This design was run with a modified .lib file in place of the original IHP SG13G2 PDK's. Gate delays, capacitances and power were changed (see the excerpt below), so these are not the results of the original IHP SG13G2. The PDK's .lef, .gds and wire RC files are unchanged.

[src/rtl/kara_pkg.sv]
// rtl/kara_pkg.sv - shared state, step-schedule constants and defaults for karatsuba_lower_seq
package kara_pkg;

  localparam int N_DEF = 32;
  localparam int K_DEF = 4;
  localparam int M_DEF = 8;

  typedef enum logic [1:0] {IDLE, MUL, COMB, DONE} state_t;

  typedef enum logic [1:0] {DST_G0, DST_G1, DST_G2} dst_t;

  // Bit s set: the product of step s carries weight r^2 (steps 1,2,4,5,7,8).
  localparam logic [15:0] STEP_HI = 16'h01B6;

  // Steps 0-2 feed G0, 3-5 feed G1, 6-8 feed G2.
  function automatic dst_t step_dst(input logic [3:0] s);
    if (s < 4'd3) return DST_G0;
    else if (s < 4'd6) return DST_G1;
    return DST_G2;
  endfunction

  function automatic logic step_hi(input logic [3:0] s);
    return STEP_HI[s];
  endfunction

endpackage

[src/rtl/karatsuba_lower_seq_booth.sv]
// rtl/karatsuba_lower_seq_booth.sv - radix-4 Booth multiplier (module booth), W-bit signed operands
module booth #(
  parameter int W  = 10,
  parameter int PW = 20
) (
  input  logic [W-1:0]  x,
  input  logic [W-1:0]  y,
  output logic [PW-1:0] p
);

  logic [PW-1:0] xs;
  logic [PW-1:0] pp;
  logic [W:0]    yb;
  logic [2:0]    dig;

  // Operands arrive zero-extended, so the signed product equals the unsigned one.
  always_comb begin
    xs  = {{(PW-W){x[W-1]}}, x};
    yb  = {y, 1'b0};
    p   = '0;
    pp  = '0;
    dig = '0;
    for (int i = 0; i < W/2; i++) begin
      dig = yb[2*i +: 3];
      case (dig)
        3'b001, 3'b010: pp = xs;
        3'b011:         pp = xs << 1;
        3'b100:         pp = -(xs << 1);
        3'b101, 3'b110: pp = -xs;
        default:        pp = '0;
      endcase
      p = p + (pp << (2*i));
    end
  end

endmodule

[src/rtl/karatsuba_lower_seq.sv]
// rtl/karatsuba_lower_seq.sv - one-multiplier sequencer for the lower Karatsuba product; KARA_SEQ_PIPE_EN adds a product register
module karatsuba_lower_seq
  import kara_pkg::*;
#(
  parameter int N = N_DEF,
  parameter int K = K_DEF,
  parameter int M = M_DEF
) (
  input  logic           clk,
  input  logic           rst_n,
  input  logic           in_valid,
  output logic           in_ready,
  input  logic [N-1:0]   a,
  input  logic [N-1:0]   b,
  output logic           out_valid,
  input  logic           out_ready,
  output logic [2*N-1:0] out,
  output logic           busy
);

  localparam int BW = M + 2;
  localparam int PW = 2*M + 4;
  localparam int W2 = 2*N;
`ifdef KARA_SEQ_PIPE_EN
  localparam logic [3:0] LAST_STEP = 4'd9;
`else
  localparam logic [3:0] LAST_STEP = 4'd8;
`endif

  if ((N / K != M) || (K != 4)) begin : g_bad_cfg
    $error("karatsuba_lower_seq: need K == 4 and N/K == M");
  end

  state_t        state, state_nx;
  logic [3:0]    step;
  logic [N-1:0]  a_q, b_q;
  logic [W2-1:0] g0, g1, g2, p11, out_q, comb_val;
  logic [M-1:0]  a0, a1, a2, a3, b0, b1, b2, b3;
  logic [M:0]    sa01, sa23, sb01, sb23;
  logic [BW-1:0] op_x, op_y;
  logic [PW-1:0] prod;
  logic          acc_en;
  logic [3:0]    acc_step;
  logic [W2-1:0] acc_prod, acc_term;

  assign a0 = a_q[0 +: M];
  assign a1 = a_q[M +: M];
  assign a2 = a_q[2*M +: M];
  assign a3 = a_q[3*M +: M];
  assign b0 = b_q[0 +: M];
  assign b1 = b_q[M +: M];
  assign b2 = b_q[2*M +: M];
  assign b3 = b_q[3*M +: M];
  assign sa01 = {1'b0, a0} + {1'b0, a1};
  assign sa23 = {1'b0, a2} + {1'b0, a3};
  assign sb01 = {1'b0, b0} + {1'b0, b1};
  assign sb23 = {1'b0, b2} + {1'b0, b3};

  always_comb begin
    op_x = '0;
    op_y = '0;
    case (step)
      4'd0: begin op_x = {2'b00, a0}; op_y = {2'b00, b0}; end
      4'd1: begin op_x = {2'b00, a2}; op_y = {2'b00, b0}; end
      4'd2: begin op_x = {2'b00, a0}; op_y = {2'b00, b2}; end
      4'd3: begin op_x = {1'b0, sa01}; op_y = {1'b0, sb01}; end
      4'd4: begin op_x = {1'b0, sa23}; op_y = {1'b0, sb01}; end
      4'd5: begin op_x = {1'b0, sa01}; op_y = {1'b0, sb23}; end
      4'd6: begin op_x = {2'b00, a1}; op_y = {2'b00, b1}; end
      4'd7: begin op_x = {2'b00, a3}; op_y = {2'b00, b1}; end
      4'd8: begin op_x = {2'b00, a1}; op_y = {2'b00, b3}; end
      default: ;
    endcase
  end

  booth #(.W(BW), .PW(PW)) u_booth (
    .x (op_x),
    .y (op_y),
    .p (prod)
  );

`ifdef KARA_SEQ_PIPE_EN
  logic          pv_q;
  logic [3:0]    pstep_q;
  logic [PW-1:0] prod_q;

  // Step LAST_STEP is the drain cycle: nothing is issued, the step-8 product lands.
  always_ff @(posedge clk or negedge rst_n) begin
    if (!rst_n) begin
      pv_q    <= 1'b0;
      pstep_q <= '0;
      prod_q  <= '0;
    end else begin
      pv_q    <= (state == MUL) && (step != LAST_STEP);
      pstep_q <= step;
      prod_q  <= prod;
    end
  end

  assign acc_en   = pv_q;
  assign acc_step = pstep_q;
  assign acc_prod = {{(W2-PW){1'b0}}, prod_q};
`else
  assign acc_en   = (state == MUL);
  assign acc_step = step;
  assign acc_prod = {{(W2-PW){1'b0}}, prod};
`endif

  assign acc_term = step_hi(acc_step) ? (acc_prod << (2*M)) : acc_prod;
  assign comb_val = ((g1 - g2 - g0) << M) + g0 + (p11 << (2*M));

  always_ff @(posedge clk or negedge rst_n) begin
    if (!rst_n) begin
      state <= IDLE;
      step  <= '0;
      a_q   <= '0;
      b_q   <= '0;
      g0    <= '0;
      g1    <= '0;
      g2    <= '0;
      p11   <= '0;
      out_q <= '0;
    end else begin
      state <= state_nx;
      if (acc_en) begin
        case (step_dst(acc_step))
          DST_G0:  g0 <= g0 + acc_term;
          DST_G1:  g1 <= g1 + acc_term;
          DST_G2:  g2 <= g2 + acc_term;
          default: ;
        endcase
        if (acc_step == 4'd6) p11 <= acc_prod;
      end
      case (state)
        IDLE: if (in_valid) begin
          a_q  <= a;
          b_q  <= b;
          g0   <= '0;
          g1   <= '0;
          g2   <= '0;
          p11  <= '0;
          step <= '0;
        end
        MUL:     step <= (step == LAST_STEP) ? 4'd0 : step + 4'd1;
        COMB:    out_q <= comb_val;
        default: ;
      endcase
    end
  end

  always_comb begin
    state_nx  = state;
    in_ready  = 1'b0;
    out_valid = 1'b0;
    busy      = 1'b1;
    case (state)
      IDLE: begin
        in_ready = rst_n;
        busy     = 1'b0;
        if (in_valid) state_nx = MUL;
      end
      MUL:  if (step == LAST_STEP) state_nx = COMB;
      COMB: state_nx = DONE;
      DONE: begin
        out_valid = 1'b1;
        if (out_ready) state_nx = IDLE;
      end
      default: state_nx = IDLE;
    endcase
  end

  assign out = out_q;

endmodule

[config.mk]
export PLATFORM = ihp-sg13g2
export DESIGN_NAME = karatsuba_lower_seq
export DESIGN_NICKNAME = d
export VERILOG_FILES = /design/src/rtl/kara_pkg.sv /design/src/rtl/karatsuba_lower_seq_booth.sv /design/src/rtl/karatsuba_lower_seq.sv
export SDC_FILE = /design/constraint.sdc
export NUM_CORES = 2
export LEC_CHECK = 0
export ABC_CLOCK_PERIOD_IN_PS = 6300
export CAP_MARGIN = 20
export CORE_AREA = 20 20 393 396
export DETAILED_ROUTE_END_ITERATION = 8
export DIE_AREA = 0 0 413 416
export DONT_BUFFER_PORTS = 1
export LIB_FILES = /design/modified/sg13g2_stdcell_typ_1p20V_25C.lib
export PLACE_DENSITY = 0.73
export SLEW_MARGIN = 20
export SYNTH_ARGS = -nofsm -noshare
export SYNTH_HDL_FRONTEND = slang
export SYNTH_SLANG_ARGS = --single-unit
[constraint.sdc]
create_clock -name clk -period 6.3 [get_ports clk]
set_clock_uncertainty 0.2 [all_clocks]
set_input_delay 0.315 -clock clk [delete_from_list [all_inputs] [get_ports clk]]
set_output_delay 0.315 -clock clk [all_outputs]
set_load 0.01 [all_outputs]
[ihp-sg13g2_excerpts/config.mk]
# Excerpt of ihp-sg13g2/config.mk
# A value set with ?= is a default, which the design's own settings replace.
export DONT_USE_CELLS += \
sg13g2_lgcp_1 \
sg13g2_sighold \
sg13g2_slgcp_1 \
sg13g2_dfrbp_2
export MIN_ROUTING_LAYER    ?= Metal2
export MAX_ROUTING_LAYER    ?= Metal5
[ihp-sg13g2_excerpts/tech.lef]
# Excerpt of ihp-sg13g2/lef/sg13g2_tech.lef
LAYER Metal2
  TYPE ROUTING ;
  DIRECTION VERTICAL ;
  PITCH 0.48 ;
  WIDTH 0.20 ;
END Metal2
LAYER Metal3
  TYPE ROUTING ;
  DIRECTION HORIZONTAL ;
  PITCH 0.42 ;
  WIDTH 0.20 ;
END Metal3
LAYER Metal4
  TYPE ROUTING ;
  DIRECTION VERTICAL ;
  PITCH 0.48 ;
  WIDTH 0.20 ;
END Metal4
LAYER Metal5
  TYPE ROUTING ;
  DIRECTION HORIZONTAL ;
  PITCH 0.42 ;
  WIDTH 0.20 ;
END Metal5
# Excerpt of ihp-sg13g2/lef/sg13g2_stdcell.lef
SITE CoreSite
  CLASS CORE ;
  SIZE 0.48 BY 3.78 ;
END CoreSite
[ihp-sg13g2_excerpts/setRC.tcl]
# Excerpt of ihp-sg13g2/setRC.tcl
# Resistance in kohm and capacitance in pF, per um of wire. Final timing uses extracted values instead.
set_layer_rc -layer Metal2 -resistance 2.53519E-03 -capacitance 1.69121E-04
set_layer_rc -layer Metal3 -resistance 1.54329E-03 -capacitance 1.82832E-04
set_layer_rc -layer Metal4 -resistance 6.31424E-04 -capacitance 1.66454E-04
set_layer_rc -layer Metal5 -resistance 6.84051E-04 -capacitance 8.57431E-05
set_wire_rc -signal -resistance 2.07259E-03 -capacitance 1.73072E-04
set_wire_rc -clock -resistance 2.48603E-03 -capacitance 1.44812E-04
[ihp-sg13g2_excerpts/modified/cells.lib]
/* modified .lib (not the original values) */
/* Excerpt of the modified library that the flow read. Cells: for some kinds of gate, the type with
   the most instances after synthesis. Some cells of the worst setup path after synthesis are
   included. Some of that path's arcs have their delay table, with only the index points near the
   path's slews and loads. Of an arc's conditions, only those that set its delay on the path are
   kept. Further tables are examples, with their first few index points only. Other cells,
   attributes and tables are omitted. */
/* /design/modified/sg13g2_stdcell_typ_1p20V_25C.lib (modified) */
library (sg13g2_stdcell_typ_1p20V_25C) {
  delay_model : table_lookup;
  capacitive_load_unit (1,pf);
  leakage_power_unit : "1pW";
  time_unit : "1ns";
  voltage_unit : "1V";
  nom_voltage : 1.2;
  power_lut_template (POWER_7x7ds1) {
    variable_1 : input_transition_time;
    variable_2 : total_output_net_capacitance;
  }
  lu_table_template (TIMING_DELAY_7x7ds1) {
    variable_1 : input_net_transition;
    variable_2 : total_output_net_capacitance;
  }
  power_lut_template (passive_POWER_7x1ds1) {
    variable_1 : input_transition_time;
  }
  cell (sg13g2_a21oi_1) {
    area : 9.072;
    cell_leakage_power : 187.742;
    pin (Y) {
      direction : "output";
      function : "!((A1*A2)+B1)";
      max_capacitance : 0.3;
      timing () {
        related_pin : "A1";
        timing_sense : negative_unate;
        timing_type : combinational;
        cell_rise (TIMING_DELAY_7x7ds1) {
          index_1 ("0.0186, 0.0966");
          index_2 ("0.001, 0.0234");
          values ( \
            "0.0478484, 0.182277", \
            "0.0741008, 0.215385" \
          );
        }
      }
    }
    pin (A1) {
      direction : "input";
      capacitance : 0.00265225;
    }
    pin (A2) {
      direction : "input";
      capacitance : 0.00268355;
    }
    pin (B1) {
      direction : "input";
      capacitance : 0.0025329;
    }
  }
  cell (sg13g2_and2_1) {
    area : 9.072;
    cell_leakage_power : 228.433;
    pin (X) {
      direction : "output";
      function : "(A*B)";
      max_capacitance : 0.3;
      timing () {
        related_pin : "A";
        timing_sense : positive_unate;
        timing_type : combinational;
        cell_rise (TIMING_DELAY_7x7ds1) {
          index_1 ("0.0186, 0.0966, 0.174");
          index_2 ("0.001, 0.0234, 0.039");
          values ( \
            "0.0636456, 0.129679, 0.171634", \
            "0.0945477, 0.161515, 0.203397", \
            "0.114827, 0.182587, 0.224686" \
          );
        }
      }
    }
    pin (A) {
      direction : "input";
      capacitance : 0.00180522;
    }
    pin (B) {
      direction : "input";
      capacitance : 0.00180065;
    }
  }
  cell (sg13g2_buf_1) {
    area : 7.2576;
    cell_leakage_power : 258.142;
    pin (X) {
      direction : "output";
      function : "A";
      max_capacitance : 0.3;
    }
    pin (A) {
      direction : "input";
      capacitance : 0.00205968;
    }
  }
  cell (sg13g2_buf_8) {
    area : 23.5872;
    pin (X) {
      direction : "output";
      function : "A";
      max_capacitance : 2.4;
      timing () {
        related_pin : "A";
        timing_sense : positive_unate;
        timing_type : combinational;
        cell_rise (TIMING_DELAY_7x7ds1) {
          index_1 ("0.0186, 0.0966, 0.174, 0.3294");
          index_2 ("0.001, 0.1872, 0.312");
          values ( \
            "0.049166, 0.113266, 0.151869", \
            "0.0824371, 0.147572, 0.186043", \
            "0.104083, 0.170945, 0.209334", \
            "0.135383, 0.206173, 0.244251" \
          );
        }
      }
    }
    pin (A) {
      direction : "input";
      capacitance : 0.00779486;
    }
  }
  cell (sg13g2_dfrbpq_1) {
    area : 48.9888;
    cell_leakage_power : 1153.77;
    pin (Q) {
      direction : "output";
      function : "IQ";
      max_capacitance : 0.3;
      timing () {
        related_pin : "CLK";
        timing_sense : non_unate;
        timing_type : rising_edge;
        cell_rise (TIMING_DELAY_7x7ds1) {
          index_1 ("0.0186, 0.0966");
          index_2 ("0.001, 0.0234, 0.039");
          values ( \
            "0.148496, 0.210478, 0.251628", \
            "0.184189, 0.246717, 0.287977" \
          );
        }
      }
    }
    pin (CLK) {
      direction : "input";
      capacitance : 0.00235423;
      internal_power () {
        rise_power (passive_POWER_7x1ds1) {
          index_1 ("0.0186, 0.0966, 0.174");
          values ( \
            "0.0117096, 0.0113001, 0.0113281" \
          );
        }
      }
    }
    pin (D) {
      direction : "input";
      capacitance : 0.00120668;
    }
    pin (RESET_B) {
      direction : "input";
      capacitance : 0.00432366;
    }
    ff (IQ,IQN) {
      clear : "RESET_B'";
      clocked_on : "CLK";
      next_state : "D";
    }
  }
  cell (sg13g2_inv_1) {
    area : 5.4432;
    cell_leakage_power : 124.746;
    pin (Y) {
      direction : "output";
      function : "!(A)";
      max_capacitance : 0.3;
      timing () {
        related_pin : "A";
        timing_sense : negative_unate;
        timing_type : combinational;
        cell_rise (TIMING_DELAY_7x7ds1) {
          index_1 ("0.0186, 0.0966, 0.174");
          index_2 ("0.001, 0.0234");
          values ( \
            "0.0257059, 0.106121", \
            "0.0497917, 0.159224", \
            "0.0618241, 0.201288" \
          );
        }
      }
    }
    pin (A) {
      direction : "input";
      capacitance : 0.00200722;
    }
  }
  cell (sg13g2_mux2_1) {
    area : 18.144;
    cell_leakage_power : 507.458;
    pin (X) {
      direction : "output";
      function : "(!S*A0)+(S*A1)";
      max_capacitance : 0.3;
    }
    pin (A0) {
      direction : "input";
      capacitance : 0.00197419;
    }
    pin (A1) {
      direction : "input";
      capacitance : 0.00204807;
    }
    pin (S) {
      direction : "input";
      capacitance : 0.00358572;
    }
  }
  cell (sg13g2_mux2_2) {
    area : 19.9584;
    pin (X) {
      direction : "output";
      function : "(!S*A0)+(S*A1)";
      max_capacitance : 0.6;
      timing () {
        related_pin : "A1";
        timing_sense : positive_unate;
        timing_type : combinational;
        cell_rise (TIMING_DELAY_7x7ds1) {
          index_1 ("0.0186, 0.0966, 0.174");
          index_2 ("0.001, 0.0468");
          values ( \
            "0.134097, 0.266389", \
            "0.191632, 0.326088", \
            "0.232642, 0.371794" \
          );
        }
      }
    }
    pin (A0) {
      direction : "input";
      capacitance : 0.00196818;
    }
    pin (A1) {
      direction : "input";
      capacitance : 0.00204144;
    }
    pin (S) {
      direction : "input";
      capacitance : 0.00357995;
    }
  }
  cell (sg13g2_nand2_1) {
    area : 7.2576;
    cell_leakage_power : 201.489;
    pin (Y) {
      direction : "output";
      function : "!(A*B)";
      max_capacitance : 0.3;
    }
    pin (A) {
      direction : "input";
      capacitance : 0.00210673;
    }
    pin (B) {
      direction : "input";
      capacitance : 0.00217403;
    }
  }
  cell (sg13g2_nand4_1) {
    area : 10.8864;
    pin (Y) {
      direction : "output";
      function : "!(A*B*C*D)";
      max_capacitance : 0.3;
      timing () {
        related_pin : "D";
        timing_sense : negative_unate;
        timing_type : combinational;
        cell_fall (TIMING_DELAY_7x7ds1) {
          index_1 ("0.0186, 0.0966, 0.174, 0.3294, 0.6408");
          index_2 ("0.001, 0.0234");
          values ( \
            "0.0929111, 0.292197", \
            "0.121849, 0.324783", \
            "0.14168, 0.351048", \
            "0.170789, 0.396497", \
            "0.21015, 0.473062" \
          );
        }
      }
    }
    pin (A) {
      direction : "input";
      capacitance : 0.00209585;
    }
    pin (B) {
      direction : "input";
      capacitance : 0.00219755;
    }
    pin (C) {
      direction : "input";
      capacitance : 0.00221122;
    }
    pin (D) {
      direction : "input";
      capacitance : 0.00218952;
    }
  }
  cell (sg13g2_nor2_1) {
    area : 7.2576;
    cell_leakage_power : 98.679;
    pin (Y) {
      direction : "output";
      function : "!(A+B)";
      max_capacitance : 0.3;
    }
    pin (A) {
      direction : "input";
      capacitance : 0.00228051;
    }
    pin (B) {
      direction : "input";
      capacitance : 0.00218929;
    }
  }
  cell (sg13g2_nor3_2) {
    area : 16.3296;
    pin (Y) {
      direction : "output";
      function : "!(A+B+C)";
      max_capacitance : 0.6;
      timing () {
        related_pin : "A";
        timing_sense : negative_unate;
        timing_type : combinational;
        cell_rise (TIMING_DELAY_7x7ds1) {
          index_1 ("0.0186, 0.0966");
          index_2 ("0.001, 0.0468, 0.078");
          values ( \
            "0.0984468, 0.387063, 0.580679", \
            "0.133795, 0.425638, 0.619954" \
          );
        }
      }
    }
    pin (A) {
      direction : "input";
      capacitance : 0.00431977;
    }
    pin (B) {
      direction : "input";
      capacitance : 0.00431385;
    }
    pin (C) {
      direction : "input";
      capacitance : 0.00417889;
    }
  }
  cell (sg13g2_o21ai_1) {
    area : 9.072;
    cell_leakage_power : 219.087;
    pin (Y) {
      direction : "output";
      function : "!((A1+A2)*B1)";
      max_capacitance : 0.3;
      timing () {
        related_pin : "A1";
        timing_sense : negative_unate;
        timing_type : combinational;
        cell_rise (TIMING_DELAY_7x7ds1) {
          index_1 ("0.0186, 0.0966");
          index_2 ("0.001, 0.0234, 0.039");
          values ( \
            "0.0668415, 0.223627, 0.330984", \
            "0.0953483, 0.256032, 0.363672" \
          );
        }
      }
      internal_power () {
        related_pin : "B1";
        rise_power (POWER_7x7ds1) {
          index_1 ("0.0186, 0.0966, 0.174");
          index_2 ("0.001, 0.0234");
          values ( \
            "0.00217494, 0.00283448", \
            "0.00197797, 0.00253137", \
            "0.0021684, 0.00234559" \
          );
        }
      }
    }
    pin (A1) {
      direction : "input";
      capacitance : 0.00306811;
    }
    pin (A2) {
      direction : "input";
      capacitance : 0.00303995;
    }
    pin (B1) {
      direction : "input";
      capacitance : 0.00292076;
    }
  }
  cell (sg13g2_or2_1) {
    area : 9.072;
    cell_leakage_power : 201.066;
    pin (X) {
      direction : "output";
      function : "(A+B)";
      max_capacitance : 0.3;
      timing () {
        related_pin : "A";
        timing_sense : positive_unate;
        timing_type : combinational;
        cell_rise (TIMING_DELAY_7x7ds1) {
          index_1 ("0.0186, 0.0966, 0.174");
          index_2 ("0.001, 0.0234, 0.039");
          values ( \
            "0.05073, 0.110107, 0.149197", \
            "0.0841774, 0.144025, 0.183163", \
            "0.105747, 0.166378, 0.205478" \
          );
        }
      }
    }
    pin (A) {
      direction : "input";
      capacitance : 0.00202437;
    }
    pin (B) {
      direction : "input";
      capacitance : 0.00188364;
    }
  }
  cell (sg13g2_xnor2_1) {
    area : 14.5152;
    cell_leakage_power : 453.807;
    pin (Y) {
      direction : "output";
      function : "!(A^B)";
      max_capacitance : 0.3;
      timing () {
        related_pin : "B";
        timing_sense : positive_unate;
        timing_type : combinational;
        when : "A";
        cell_rise (TIMING_DELAY_7x7ds1) {
          index_1 ("0.0186, 0.0966, 0.174");
          index_2 ("0.001, 0.0234, 0.039");
          values ( \
            "0.0755598, 0.149735, 0.197251", \
            "0.111367, 0.187215, 0.235173", \
            "0.135064, 0.211903, 0.260092" \
          );
        }
      }
      internal_power () {
        related_pin : "B";
        rise_power (POWER_7x7ds1) {
          index_1 ("0.0186, 0.0966");
          index_2 ("0.001, 0.0234");
          values ( \
            "0.00986378, 0.00982278", \
            "0.00944566, 0.00964115" \
          );
        }
      }
    }
    pin (A) {
      direction : "input";
      capacitance : 0.00416012;
    }
    pin (B) {
      direction : "input";
      capacitance : 0.00376535;
    }
  }
}
# results with the modified .lib
# The excerpt's cells in the synthesized netlist
# synth_cell_usage
cell	n	total_area_um2
nor2_1	664	4819.0
buf_1	623	4521.5
xnor2_1	591	8578.5
nand2_1	545	3955.4
o21ai_1	536	4862.6
a21oi_1	390	3538.1
dfrbpq_1	358	17538.0
inv_1	232	1262.8
and2_1	165	1496.9
nand4_1	98	1066.9
mux2_1	97	1760.0
or2_1	90	816.5
buf_8	31	731.2
nor3_2	15	244.9
mux2_2	1	20.0
types not in the excerpt (28)	1837	20880.3
total	6273	76092.5

# Worst setup path after synthesis, arc by arc
# No wires, ideal clock.
# synth_launch
kind	reg-to-reg
launch_clock_arrival_ns	0.0000
# synth_path_arcs
cell	arc	edge_in_out	input_transition_ns	fanout	output_load_pF	cell_delay_ns
dfrbpq_1	CLK->Q	rise->rise	0.0000	2	0.0100	0.1648
buf_8	A->X	rise->rise	0.0490	10	0.0311	0.0726
xnor2_1	B->Y	rise->rise	0.0266	1	0.0035	0.0876
buf_4	A->X	rise->rise	0.0672	5	0.0099	0.0917
nand3b_1	A_N->Y	rise->rise	0.0260	1	0.0021	0.0685
mux2_2	A1->X	rise->rise	0.0375	2	0.0041	0.1570
nand4_1	D->Y	rise->fall	0.0506	1	0.0023	0.1168
buf_2	A->X	fall->fall	0.0816	2	0.0076	0.0874
nor3_2	A->Y	fall->rise	0.0240	1	0.0079	0.1446
buf_8	A->X	rise->rise	0.1222	8	0.0189	0.0959
nand4_1	B->Y	rise->fall	0.0245	1	0.0023	0.0940
buf_2	A->X	fall->fall	0.0756	2	0.0100	0.0878
(+35 left out)	n/a	n/a	n/a	n/a	n/a	n/a
nand4_1	C->Y	rise->fall	0.0646	1	0.0032	0.1257
buf_4	A->X	fall->fall	0.0863	3	0.0096	0.0888
nor4_2	D->Y	fall->rise	0.0220	3	0.0079	0.1482
nand4_1	D->Y	rise->fall	0.1857	1	0.0032	0.1648
buf_4	A->X	fall->fall	0.0934	4	0.0120	0.0933
nor4_2	D->Y	fall->rise	0.0237	1	0.0035	0.1115
buf_4	A->X	rise->rise	0.1351	5	0.0129	0.1208
nand4_1	D->Y	rise->fall	0.0314	1	0.0032	0.1175
buf_4	A->X	fall->fall	0.0876	4	0.0140	0.0921
nor4_2	D->Y	fall->rise	0.0247	1	0.0038	0.1143
xnor2_1	B->Y	rise->rise	0.1349	1	0.0043	0.1344
nor2_2	B->Y	rise->fall	0.0934	1	0.0012	0.0540
# synth_path_end
arrival_time_ns	6.5780
required_time_ns	5.9836
path_slack_ns	-0.5944

# results with the modified .lib
==> impl_metrics.json <==
{
  "syn_inst": 6273,
  "detail-route-antenna-nets": 0,
  "syn-num-nets": 6341,
  "crit_path_start": "acc_step[2]",
  "grtUsagemetal4": 0.0139,
  "crit_top_cell": "buf_1",
  "cts-buffers-inserted": 54,
  "grt_pass1_wl_um": 291000,
  "syn_area_sq_um": 76100,
  "path_class": "reg2reg",
  "cts-root-buf": "buf_16",
  "synth_cell_types": 43,
  "core_sq_um": 138000,
  "design_area_sq_um": 89900,
  "ctsLongestPathBuffers": 3,
  "placedInstanceArea_sq_um": 82000,
  "dieWidth_um": 413,
  "setup_ws_ns": -1.53,
  "synth.avg_cell_area_sq_um": 12.1,
  "metal3_usage": 0.203,
  "worst_setup_path_start_kind": "register",
  "gr-total-overflow": 0,
  "rsz0062_at_grt": "true",
  "violations": "max-fanout violations, negative setup slack",
  "period_minus_slack_ns": 7.83,
  "wl_per_cell_um": 24.7,
  "arrival_ns": 7.75,
  "cp_max_fo": 8,
  "critPathSlowestCell": "or4_1",
  "clkSlewWorstSetupHoldPaths_ns": 0.02,
  "grt_pass1_vias": 44209,
  "yosysWarningCount": 1,
  "drv_fanout": 1,
  "dieArea_sq_um": 172000,
  "r2r_start": "acc_step[2]",
  "timing.critical_path.buf_inv": 29,
  "regToRegEndpoint": "g0[43]",
  "cap_violations": 0,
  "hp-class": "reg2reg",
  "crit_end": "g0[43]",
  "syn2layout_area_growth_pct": 18.1,
  "grt_max_degree": 360,
  "critPathRequiredTime_ns": 6.22,
  "nNetsFinal": 7773,
  "grt_use_metal2": 0.347,
  "fin_util": 0.652,
  "place.port_buffers": 0,
  "h-tree-depth": 3,
  "synth_seq_cells": 358,
  "grt.busiest_layer": "Metal2",
  "drt_pre_antenna_iters": 7,
  "antenna_found_initial": 2,
  "ff_latch_area_sq_um": 17500,
  "place.gp.congestion": 0.540,
  "n_tap_cell": 0,
  "drc": 0,
  "dp_hpwl_um": 143000,
  "period_share": 1.24,
  "grt_usage": 0.137,
  "num_rows": 98,
  "final_common_cell": "buf_1",
  "timing_hold_violations_final": 0,
  "clock-sinks": 358,
  "reg2reg_slack_ns": -1.53,
  "r2r_cells": 67,
  "drive_gt1_frac": 0.0895,
  "ys_seq_area_frac": 0.230,
  "clk_latency_ns": 0.25,
  "timing.fmax_mhz": 128,
  "drt_iter0_markers": 4059,
  "initial_utilization": 0.552,
  "fill_cells": 7140,
  "relSlewSlack": 0.557,
  "ios": 135,
  "slowest_delay_ns": 0.25,
  "endpoint_kind": "register",
  "routed_wl_um": 191000,
  "die_h_um": 416,
  "cp_top_family": "simple AND/OR/NAND/NOR gates",
  "path_depth": 67,
  "final_cell_mix": "1,963 x buf_1, 608 x nor2_1, 591 x xnor2_1",
  "maxSlewViolCount": 0,
  "cts_tree": "built",
  "via_per_inst": 6.28,
  "setup_viol": 110,
  "worstMarginPinSlew_ns": 1.11,
  "multi_input_area_sq_um": 49400,
  "routed-via-count": 48399,
  "status": "finished with violations"
}
-- registers in the layout, summed over array words and instances (netlist names) --
register / cells
p11: 48
g2: 56
g1: 56
out: 64
a_q: 32
state: 2
acc_step: 4
g0: 64
b_q: 32
-- kinds of logic (layout without fill, tap and decap cells) --
kind of cell | after synthesis | after routing | share of synthesized area
compound gates | 1382 | 1382 | 0.187
buf+inv | 1227 | 2662 | 0.134
xor+xnor | 724 | 724 | 0.138
other cells | 0 | 2 | 0
mux | 98 | 98 | 0.0234
simple gates | 2484 | 2484 | 0.287
flops | 358 | 358 | 0.230
-- final cells by class --
type | instances | share of cell area
clock buffer | 59 | 0.0290
timing repair buffer | 2366 | 0.211
inverter | 237 | 0.0146
antenna | 2 | 0.000121
sequential | 358 | 0.195
multi-input combinational | 4688 | 0.550
-- Yosys cell counts (all sizes together) --
| master | n | area [sq um] |
|---|---|---|
| a21o | 150 | 1910 |
| a21oi | 405 | 3760 |
| a221oi | 151 | 2190 |
| a22oi | 140 | 1520 |
| and2 | 166 | 1510 |
| and3 | 60 | 762 |
| and4 | 22 | 319 |
| buf | 990 | 8910 |
| dfrbpq | 358 | 17500 |
| inv | 237 | 1310 |
| mux2 | 98 | 1780 |
| nand2 | 553 | 4040 |
| nand2b | 125 | 1140 |
| nand3 | 199 | 1810 |
| nand3b | 39 | 495 |
| nand4 | 98 | 1070 |
| nor2 | 681 | 5000 |
| nor2b | 108 | 991 |
| nor3 | 191 | 1840 |
| nor4 | 75 | 991 |
| o21ai | 536 | 4860 |
| or2 | 90 | 816 |
| or3 | 53 | 673 |
| or4 | 24 | 348 |
| xnor2 | 591 | 8580 |
| xor2 | 133 | 1930 |
-- metal layers --
layer	wire length, um	vias up	share of wire
Metal1	-	23911	-
Metal2	93400	21742	0.49
Metal3	78100	2700	0.41
Metal4	19000	46	0.10
Metal5	224	-	0.0012
-- per-stage QoR --
step                      instances  worst slack (ns)  setup TNS (ns)  hold WS [ns]
final                          7710             -1.53          -98.09        0.0512
after global routing           7710             -1.99         -149.11        0.0227
after CTS                      7597             -1.09          -53.55       0.00606
after detailed placement       7220             -1.33          -72.30        0.0489
after global placement         7220             -1.05          -50.69        0.0458
after floorplan                6273            -0.345           -1.45        0.0431
-- worst min path at each step --
stage / startpoint / to / slack, ns / cells after the start
floorplan: p11[47] / p11[47] / 0.04 / 1
global placement: p11[17] / p11[17] / 0.05 / 1
detailed placement: p11[17] / p11[17] / 0.05 / 1
CTS: b[23] / b_q[23] / 0.006 / 1
global route: b[23] / b_q[23] / 0.02 / 1
finish: p11[17] / p11[17] / 0.05 / 1
-- what timing repair did --
| action | 4_1_cts | 5_1_grt |
|---|---|---|
| hold endpoints to repair | 71 | 0 |
| endpoints found under the setup margin | 107 | 128 |
| setup buffers | 255 | 162 |
| hold buffers | 65 | 0 |
| pin swaps | 188 | 243 |
| gates resized for setup | 115 | 197 |
Power is left out: the tool's default activity adds up to more than one toggle a clock period on the data nets, which glitch-free logic cannot reach.
